### config.mk
export PLATFORM = asap7
export DESIGN_NAME = pwm_capture
export DESIGN_NICKNAME = d
export VERILOG_FILES = /design/src/rtl/pwm_pkg.sv /design/src/rtl/edge_detect.sv /design/src/rtl/pwm_capture.sv
export SDC_FILE = /design/constraint.sdc
export NUM_CORES = 1
export LEC_CHECK = 0
export CORE_AREA = 1 1 10.6 10.8
export CORNER = BC
export CTS_BUF_LIST = BUFx16f_ASAP7_75t_R
export DETAILED_ROUTE_END_ITERATION = 10
export DIE_AREA = 0 0 11.6 11.8
export DONT_BUFFER_PORTS = 1
export PLACE_DENSITY = 0.71
export REMOVE_ABC_BUFFERS = 1
export SKIP_CTS_REPAIR_TIMING = 1
export SLEW_MARGIN = 20
export SYNTH_ARGS = -nofsm -noshare
export SYNTH_HDL_FRONTEND = slang
export SYNTH_HIERARCHICAL = 1
export SYNTH_MINIMUM_KEEP_SIZE = 0
export SYNTH_SLANG_ARGS = --single-unit
### constraint.sdc
# times in ps, capacitances in fF
create_clock -name clk -period 438 [get_ports clk]
set_input_delay 43.8 -clock clk [delete_from_list [all_inputs] [get_ports clk]]
set_output_delay 43.8 -clock clk [all_outputs]
set_load 3 [all_outputs]
### src/rtl/pwm_pkg.sv
// Types and constants shared by the PWM generator and the PWM capture block.
package pwm_pkg;

  localparam int PWM_W = 16;

  typedef enum logic [1:0] {
    IDLE = 2'd0,
    HIGH = 2'd1,
    LOW  = 2'd2
  } cap_state_t;

endpackage

### src/rtl/edge_detect.sv
// Registers the PWM line once and flags rising and falling edges against that copy.
module edge_detect (
  input  logic clk,
  input  logic rst_n,
  input  logic pwm,
  output logic rise,
  output logic fall
);

  logic pwm_q;

  // Resetting to 0 makes a line already high at reset release read as a rise.
  always_ff @(posedge clk or negedge rst_n) begin
    if (!rst_n) begin
      pwm_q <= 1'b0;
    end else begin
      pwm_q <= pwm;
    end
  end

  assign rise = pwm & ~pwm_q;
  assign fall = ~pwm & pwm_q;

endmodule

### src/rtl/pwm_capture.sv
// Measures high time and period of a synchronous PWM line, one result per period,
// delivered over valid/ready with sticky overrun and stuck-line flags.
module pwm_capture
  import pwm_pkg::*;
#(
  parameter int W = PWM_W
) (
  input  logic         clk,
  input  logic         rst_n,
  input  logic         en,
  input  logic         pwm,
  input  logic         out_ready,
  input  logic         clr,
  output logic         out_valid,
  output logic [W-1:0] period_o,
  output logic [W-1:0] high_o,
  output logic         ovr,
  output logic         stuck
);

  localparam logic [W-1:0] CNT_MAX = '1;
  localparam logic [W-1:0] CNT_ONE = {{(W-1){1'b0}}, 1'b1};

  logic rise;
  logic fall;

  cap_state_t   state_q, state_d;
  logic [W-1:0] cnt_q, cnt_d;
  logic [W-1:0] hi_lat_q, hi_lat_d;
  logic         out_valid_q, out_valid_d;
  logic [W-1:0] period_q, period_d;
  logic [W-1:0] high_q, high_d;
  logic         ovr_q, ovr_d;
  logic         stuck_q, stuck_d;
  logic         emit;
  logic         stuck_set;

  edge_detect u_edge (
    .clk  (clk),
    .rst_n(rst_n),
    .pwm  (pwm),
    .rise (rise),
    .fall (fall)
  );

  always_ff @(posedge clk or negedge rst_n) begin
    if (!rst_n) begin
      state_q  <= IDLE;
      cnt_q    <= '0;
      hi_lat_q <= '0;
    end else begin
      state_q  <= state_d;
      cnt_q    <= cnt_d;
      hi_lat_q <= hi_lat_d;
    end
  end

  always_comb begin
    state_d   = state_q;
    cnt_d     = cnt_q;
    hi_lat_d  = hi_lat_q;
    emit      = 1'b0;
    stuck_set = 1'b0;
    if (!en) begin
      state_d = IDLE;
      cnt_d   = '0;
    end else begin
      unique case (state_q)
        IDLE: begin
          if (rise) begin
            state_d = HIGH;
            cnt_d   = CNT_ONE;
          end
        end
        HIGH: begin
          // The fall cycle is the first low cycle, so it still counts toward the period.
          if (fall) begin
            hi_lat_d = cnt_q;
            state_d  = LOW;
            if (cnt_q != CNT_MAX) begin
              cnt_d = cnt_q + CNT_ONE;
            end
          end else if (cnt_q == CNT_MAX) begin
            stuck_set = 1'b1;
            state_d   = IDLE;
            cnt_d     = '0;
          end else begin
            cnt_d = cnt_q + CNT_ONE;
          end
        end
        LOW: begin
          if (rise) begin
            emit    = 1'b1;
            state_d = HIGH;
            cnt_d   = CNT_ONE;
          end else if (cnt_q == CNT_MAX) begin
            stuck_set = 1'b1;
            state_d   = IDLE;
            cnt_d     = '0;
          end else begin
            cnt_d = cnt_q + CNT_ONE;
          end
        end
        default: begin
          state_d = IDLE;
          cnt_d   = '0;
        end
      endcase
    end
  end

  // Result register and sticky flags; a set in the same cycle as clr wins.
  always_comb begin
    out_valid_d = out_valid_q;
    period_d    = period_q;
    high_d      = high_q;
    ovr_d       = ovr_q & ~clr;
    stuck_d     = (stuck_q & ~clr) | stuck_set;
    if (emit) begin
      if (!out_valid_q || out_ready) begin
        period_d    = cnt_q;
        high_d      = hi_lat_q;
        out_valid_d = 1'b1;
      end else begin
        ovr_d = 1'b1;
      end
    end else if (out_valid_q && out_ready) begin
      out_valid_d = 1'b0;
    end
  end

  always_ff @(posedge clk or negedge rst_n) begin
    if (!rst_n) begin
      out_valid_q <= 1'b0;
      period_q    <= '0;
      high_q      <= '0;
      ovr_q       <= 1'b0;
      stuck_q     <= 1'b0;
    end else begin
      out_valid_q <= out_valid_d;
      period_q    <= period_d;
      high_q      <= high_d;
      ovr_q       <= ovr_d;
      stuck_q     <= stuck_d;
    end
  end

  assign out_valid = out_valid_q;
  assign period_o  = period_q;
  assign high_o    = high_q;
  assign ovr       = ovr_q;
  assign stuck     = stuck_q;

endmodule

## After elaboration in Yosys (flattened, before gate mapping)

Index checks and enable logic that the tools add are counted.

| word-level totals | value |
|---|---|
| register bits after elaboration | 70 |
| bits of input ports | 6 |
| output and inout port bits | 35 |
| logic and storage cells | 60 |

| operators by class | value |
|---|---|
| add/subtract/negate cells | 1 |
| equal/unequal tests | 7 |
| mux-type cells | 26 |
| bitwise gates (word level) | 8 |
| reduce and logical (&&, ||, !) cells | 9 |

Operators by type and width:

| kind | number |
|---|---|
| two-way mux 16 bit | 6 |
| one-hot mux 16 bit (3 select lines) | 1 |
| adder 16 x 1 -> 16 bit (second input constant) | 1 |
| equality test 16 bit (second input constant) | 1 |
| inequality test 16 bit (second input constant) | 1 |
| two-way mux 1 bit | 12 |
| two-way mux 2 bit | 5 |
| one-hot mux 2 bit (3 select lines) | 1 |
| AND reduction 2 bit | 3 |
| bitwise AND 1 bit | 4 |
| inequality test 4 bit (second input constant) | 1 |
| inequality test 3 bit (second input constant) | 1 |
| NOT 1 bit | 3 |
| AND reduction 3 bit | 1 |
| equality test 2 x 1 -> 1 bit (second input constant) | 1 |
| equality test 2 bit (second input constant) | 1 |
| zero test 2 bit | 1 |
| inequality test 2 x 1 -> 1 bit (second input constant) | 1 |
| one-hot mux 1 bit (2 select lines) | 1 |
| nonzero test 2 bit | 1 |
| logical AND 1 bit | 1 |
| zero test 1 bit | 1 |
| logical OR 1 bit | 1 |
| bitwise OR 1 bit | 1 |

## Longest topological paths before layout

Gate-level depths: netlist of run 1.

| logic depth | value |
|---|---|
| word-level depth | 7 |
| mapped depth | 7 |

## Hierarchy

The synthesis of run 1 kept the hierarchy.

By module, submodules not included:

| module | instances | cells an instance | area an instance (um^2) |
|---|---|---|---|
| pwm_capture | 1 | 331 | 48.085 |
| edge_detect | 1 | 4 | 0.656 |

## Least setup slack after synthesis of run 1

No wires, ideal clock.

| timing path | value |
|---|---|
| path kind | flip-flop to flip-flop |
| start point | register cnt_q[0] |
| end point | register cnt_q[8] |
| library setup time | 5.2 ps |
| data arrival time | 216.5 ps |
| required time | 432.8 ps |
| setup slack | 216.2 ps |
| stages on the path, launching flop included | 7 |
| cells stage by stage | DFFASRHQNx1 -> OR4x2 -> OR4x2 -> OA221x2 -> BUFx6f -> AO21x1 -> OA21x2 |

| on the way | value |
|---|---|
| word-level cells in the longest chain between the ends | 5 |

RTL lines:

| item | line | source |
|---|---|---|
| from (decl) | pwm_capture.sv:28 | `logic [W-1:0] cnt_q, cnt_d;` |
| from (signal assigned) | pwm_capture.sv:53 | `cnt_q <= cnt_d;` |
| adder 16 x 1 -> 16 bit / equality test 16 bit (equally long branches) | -- |  |
| two-way mux 16 bit (on tied branches) | pwm_capture.sv:83, pwm_capture.sv:96, pwm_capture.sv:80 |  |
| two-way mux 16 bit (on tied branches) | pwm_capture.sv:92, pwm_capture.sv:77 |  |
| one-hot mux 16 bit (3 select lines) | pwm_capture.sv:68 | `unique case (state_q)` |
| two-way mux 16 bit | pwm_capture.sv:64 | `if (!en) begin` |

Parallel ways exist; a longest one is shown, timed or not. The select of a mux whose other input is x is not followed.
A chain may end at the register's enable or synchronous reset.

## Final worst setup path of run 1

| timing path | value |
|---|---|
| start point | register out_valid_q, in the netlist out_valid |
| end point | register period_q[13], in the netlist period_o[13] |

| on the way | value |
|---|---|
| word-level cells in the longest chain between the ends | 3 |

RTL lines:

| item | line | source |
|---|---|---|
| from (decl) | pwm_capture.sv:30 | `logic out_valid_q, out_valid_d;` |
| from (signal assigned) | pwm_capture.sv:140 | `out_valid_q <= out_valid_d;` |
| zero test 1 bit | pwm_capture.sv:120 | `if (!out_valid_q \|\| out_ready) begin` |
| logical OR 1 bit | pwm_capture.sv:120 |  |
| AND reduction 2 bit (no line) | -- |  |
| to (signal assigned) | pwm_capture.sv:141 | `period_q <= period_d;` |
| to (decl) | pwm_capture.sv:31 | `logic [W-1:0] period_q, period_d;` |

Every way passes these cells.

==> results.yml, run 1 <==
clock_network:
  cts_buffers: 9
  htreeDepth: 3
  cts_tree: "built"
  cts.sinks: 70
  clk_path_buf_depth: 2
  cts_root_buf: "BUFx16f"
  clock_latency_ps: 36
  cts.clk_slew.worst_paths_ps: 8
drt:
  ant_nets: 0
  drt-initial-drc-count: 108
  routed_wl_um: 803
  drt-pass1-iter-count: 3
  drc: 0
  routedWlPerCell_um: 1.69
  via_per_inst: 6.53
  via_count: 3093
sta:
  fin_crit_sh_pct: 60.0
  min_period_ps: 263
  holdWs_ps: 1.97
  clock_skew_ps: 2.88
  rsz0062_at_grt: "false"
  slew_headroom_pct: 32.7
  finalSetupViolations: 0
  worst-slew-pin-transition_ps: 216
  fmax_mhz: 3800
  fin_setup_tns_ps: 0
  hold_violations: 0
  drv_slew: 0
yosys:
  synth.distinct_cells: 29
  ys_top_cells_by_area: "DFFASRHQNx1, OA21x2, AO21x1"
  netlist_area_um2: 48.7
  synth_seq_cells: 70
  yosysWarnings: 33
  synth_top_cell_area_share_pct: 54.4
  synth_seq_area_share_pct: 54.4
  synth_cells: 335
  yosysTopAreaCell: "DFFASRHQNx1"
  avgSynthCellArea_um2: 0.145
setup_path:
  crit_path_max_incr_delay_ps: 74
  worst_r2r_path_depth: 4
  worst_ep_required_time_ps: 459
  cp-startpoint: "out_valid"
  crit_chain: "OR2x2 > NAND2x1 > BUFx3 > OA21x2"
  cp.arrival_ps: 284
  critPathSlowestCell: "NAND2x1"
  crit_fanout: 35
  start_kind: "flip-flop"
  setup.worst_path.class: "reg2reg"
  reg2reg_from: "out_valid"
  cp-end-kind: "flip-flop"
power:
  p_leak_uw: 0.0283
  p_int_uw: 462
  switching_share_pct: 26.9
  power_switching_uw: 170
  power_frac_clock_pct: 45.8
  seqPwrFrac_pct: 38.7
  vdd_drop_max_mv: 3.85
  power_frac_comb_pct: 15.5
  powerDensity_nw_per_um2: 11300
grt:
  overflow: 0
  grt_start_max_net_pins: 71
  grt_pass1_wl_mm: 1.34
  grt_pass1_vias: 2857
  m4_usage_pct: 2.47
  m3_usage_pct: 14.2
  top_usage_layer: "M2"
  use_m2_pct: 18.2
  track_usage_pct: 7.59
job:
  maxCapViolations: 0
run_status:
  outcome: "completed"
final_layout:
  nets: 407
  antennaDiodeCount: 0
  stdcell_area_um2: 55.9
  nFillCells: 519
  drive_gt1_share_pct: 19.2
  area_delta_synth_final_pct: 14.7
  layout_common_cells: "DFFASRHQNx1, TIEHIx1, INVx1"
floorplanning:
  die_area_um2: 137
  fp.dieW_um: 11.6
  row_count: 36
  start_util_pct: 52.5
  pin_count: 41
  core_area_um2: 92.9
  die_h_um: 11.8
hold_path:
  hold_path.class: "in2reg"
  hold-path-cell-count: 1
  worstHoldStart: "clr"
place:
  port_buffers: 0
  place.gp.congestion: 0.519
  placed_cell_area_um2: 52.5
  place_hpwl_um: 523
## registers in the layout, summed over array words and instances (netlist names)
name / count
cnt_q: 16
hi_lat_q: 16
high_o: 16
period_o: 16
state_q: 2
out_valid: 1
ovr: 1
stuck: 1
u_edge/pwm_q: 1
## power by group through the flow
stage                     combinational [uW]  clock [uW]  sequential, uW
after floorplan                         86.6           0             245
after global placement                  91.6           0             247
after detailed placement                92.3           0             247
after CTS                               92.8         291             245
after global routing                     103         298             246
final                                   97.8         289             244
## layout make-up
type                            count  area, um^2  share of cell area, %
Sequential cell                    70        26.5                   47.5
Timing Repair Buffer                5       0.496                  0.887
Tap cell                           72        2.10                   3.76
Multi-Input combinational cell    184        17.9                   32.1
Inverter                           61        2.67                   4.77
Tie cell                           70        3.06                   5.48
Clock buffer                        9        2.89                   5.16
Clock inverter                      3       0.204                  0.365
## path summary, 6_finish.rpt
check,to,slack [ps]
worst max-delay path,period_o[13],175
worst min-delay path,stuck,2
worst max register to register,period_o[13],175
worst min register to register,high_o[6],39
max in group asynchronous,high_o[10],377
min in group asynchronous,high_o[8],9
## critical path, delay by kind of cell (launching register included)
| family | cells | cell delay, ps |
|---|---|---|
| DFF | 1 | 42 |
| AOI/OAI and AO/OA | 1 | 23 |
| and+or+nand+nor | 2 | 126 |
| buffers and inverters | 1 | 40 |
## metrics by stage
stage | util (%) | worst slack [ps] | power, uW | instances
2_1_floorplan | - | 147 | 332 | 385
3_3_place_gp | 56.5 | 186 | 338 | 459
3_5_place_dp | 56.5 | 182 | 340 | 459
4_1_cts | 59.8 | 180 | 628 | 471
5_1_grt | 60.2 | 170 | 647 | 474
6_report | 60.2 | 175 | 631 | 474
## per-layer routing
layer | vias to the layer above | wire length [um]
M4 | 29 | 70
M6 | 0 | 0
M1 | 1159 | -
M7 | - | 0
M3 | 149 | 378
M2 | 1756 | 324
M5 | 0 | 30
## logic make-up (layout without fill, tap and decap cells)
group                  Yosys count  in the layout  share of synthesized area, %
AND/OR/NAND/NOR                 79             79                          14.9
AO/OA/AOI/OAI                  105            105                          21.9
buffers and inverters           79             78                          8.56
flip-flops                      70             70                          54.4
other                            2             70                         0.179
## synth_stat cells (all sizes together)
| cell | number |
|---|---|
| OR2 | 8 |
| AO32 | 2 |
| AND3 | 23 |
| DFFASRHQN | 70 |
| AND2 | 5 |
| OAI22 | 1 |
| AND5 | 1 |
| TIEHI | 2 |
| AO21 | 41 |
| OA221 | 1 |
| OR5 | 2 |
| OA211 | 1 |
| BUF | 18 |
| OA22 | 1 |
| AND4 | 6 |
| OA21 | 39 |
| OR3 | 6 |
| NOR2 | 3 |
| AOI21 | 17 |
| INV | 61 |
| OR4 | 5 |
| OAI21 | 2 |
| NAND2 | 20 |
(Power assumes the default switching activity.)
==> run 2: changes to the inputs <==
--- a/config.mk
+++ b/config.mk
@@ -11,7 +11,7 @@
 export DETAILED_ROUTE_END_ITERATION = 10
 export DIE_AREA = 0 0 11.6 11.8
 export DONT_BUFFER_PORTS = 1
-export PLACE_DENSITY = 0.71
+export PLACE_DENSITY = 0.74
 export REMOVE_ABC_BUFFERS = 1
 export SKIP_CTS_REPAIR_TIMING = 1
 export SLEW_MARGIN = 20
==> constraint.sdc (replaced) <==
# times in ps, capacitances in fF
create_clock -name clk -period 210 [get_ports clk]
set_input_delay 21 -clock clk [delete_from_list [all_inputs] [get_ports clk]]
set_output_delay 21 -clock clk [all_outputs]
set_load 3 [all_outputs]
==> run 2 against run 1 <==
  * Clock power up 120%
  * Wire length up 1.6%
  * Worst setup slack worse by 170 ps
  * Critical path depth up 3
  * Count of clock-buffer cells in the layout unchanged
  * Global-route usage up 0.26 points
  * Non-clock buffer count up 31
  * Register-to-register slack worse by 170 ps
  * Sequential power up 110%
  * Worst hold slack better by 0.84 ps
  * Design area up 5.6%
  * Via count up 4.2%
  * Critical endpoint is now cnt_q[9]
  * Largest cell class unchanged
  * Largest power group unchanged
==> results.yml, run 2 (synthesized netlist as in run 1, its figures left out) <==
run_status:
  outcome: "completed"
final_layout:
  layout_common_cells: "DFFASRHQNx1, TIEHIx1, INVx1"
  antennaDiodeCount: 0
  nets: 438
  area_delta_synth_final_pct: 21.1
  regArea_um2: 26.5
  multi_input_area_um2: 17.9
  drive_gt1_share_pct: 25.6
  stdcell_area_um2: 59.0
  nFillCells: 507
hold_path:
  hold-path-cell-count: 3
  hold_path.class: "in2reg"
sta:
  fin_setup_tns_ps: 0
  rsz0062_at_grt: "false"
  fin_ws_ps: 5.72
  worst-slew-pin-transition_ps: 89.2
  fin_crit_sh_pct: 97.3
  fmax_mhz: 4900
  finalSetupViolations: 0
  min_period_ps: 204
  drv_slew: 0
  slew_headroom_pct: 72.1
  clock_skew_ps: 2.98
  hold_violations: 0
clock_network:
  cts_tree: "built"
  cts.clk_slew.worst_paths_ps: 9
  htreeDepth: 3
  cts.sinks: 70
  clock_latency_ps: 37
  cts_root_buf: "BUFx16f"
  cts_buffers: 9
  clk_path_buf_depth: 2
floorplanning:
  die_h_um: 11.8
  start_util_pct: 52.5
  row_count: 36
  die_area_um2: 137
  pin_count: 41
  core_area_um2: 92.9
  fp.dieW_um: 11.6
setup_path:
  start_kind: "flip-flop"
  worst_r2r_path_depth: 7
  crit_chain: "OR4x2 > OR4x2 > BUFx3 > OAI21x1 > BUFx6f > AO21x1 > OA21x2"
  cp-end-kind: "flip-flop"
  crit_path_end: "cnt_q[9]"
  rr_endpoint: "cnt_q[9]"
  path_common_cell: "OR4x2"
  critPathSlowestCell: "DFFASRHQNx1"
  reg2reg_from: "cnt_q[1]"
  r2r_setup_slack_ps: 6
  crit_path_max_incr_delay_ps: 43
  cp-startpoint: "cnt_q[1]"
  cp_top_family: "simple AND/OR/NAND/NOR gates"
  setup.worst_path.class: "reg2reg"
  cp.depth: 7
  worst_ep_required_time_ps: 231
  cp.arrival_ps: 226
  crit_fanout: 14
  crit_buf_inv: 2
place:
  placed_cell_area_um2: 54.6
  place.gp.congestion: 0.535
  pre_cts_ws_ps: 9.56
  port_buffers: 0
  place_hpwl_um: 585
drt:
  via_count: 3222
  wl_m4_um: 78
  drt-initial-drc-count: 87
  ant_nets: 0
  drt-pass1-iter-count: 4
  drc: 0
  routed_wl_um: 816
  wl_m3_um: 399
  via_per_inst: 6.33
  wl_m2_um: 308
  routedWlPerCell_um: 1.60
power:
  powerDensity_nw_per_um2: 23100
  total_power_uw: 1360
  p_leak_uw: 0.0324
  vdd_drop_max_mv: 7.23
grt:
  grt_pass1_wl_mm: 1.40
  overflow: 0
  track_usage_pct: 7.85
  grt_start_max_net_pins: 71
  grt_pass1_vias: 2939
job:
  maxCapViolations: 0
-- run 2: final cells by class --
| class | count | share of cell area, % |
|---|---|---|
| Inverter | 61 | 4.52 |
| Clock inverter | 7 | 0.865 |
| Tap cell | 72 | 3.56 |
| Timing Repair Buffer | 36 | 5.61 |
| Multi-Input combinational cell | 184 | 30.4 |
| Tie cell | 70 | 5.19 |
| Clock buffer | 9 | 4.89 |
| Sequential cell | 70 | 45.0 |
-- run 2: how the worst min path moves through the flow --
stage               start           to
floorplan           rst_n     cnt_q[0]
global placement    rst_n    high_o[9]
detailed placement  rst_n    high_o[6]
CTS                 rst_n  period_o[8]
global route          clr        stuck
finish                 en    out_valid
-- run 2: stage by stage --
step	cells	hold WS (ps)	util (%)
floorplan	385	4.10	-
global placement	481	10.0	58.8
detailed placement	481	5.55	58.8
CTS	497	-33.4	62.5
global route	509	3.16	63.5
finish	509	2.81	63.5
-- run 2: report_power, final --
part	leakage, uW	switching, uW	internal, uW
registers	0.00793	39.0	469
logic	0.0212	109	107
clock network	0.00328	233	403
total	0.0324	381	980
-- run 2: worst reg2reg max path: stages, from the launching register on --
cell,delay [ps]
DFFASRHQNx1,43
OR4x2,34
OR4x2,34
BUFx3,17
OAI21x1,11
BUFx6f,18
AO21x1,16
OA21x2,17
-- run 2: metal layers --
metal  share of wire (%)  global-route usage [%]
M2                    38                    18.2
M3                    49                    15.2
M4                   9.6                    2.36
M5                   3.7                    3.06
M6                     0                       0
M7                     0                       0
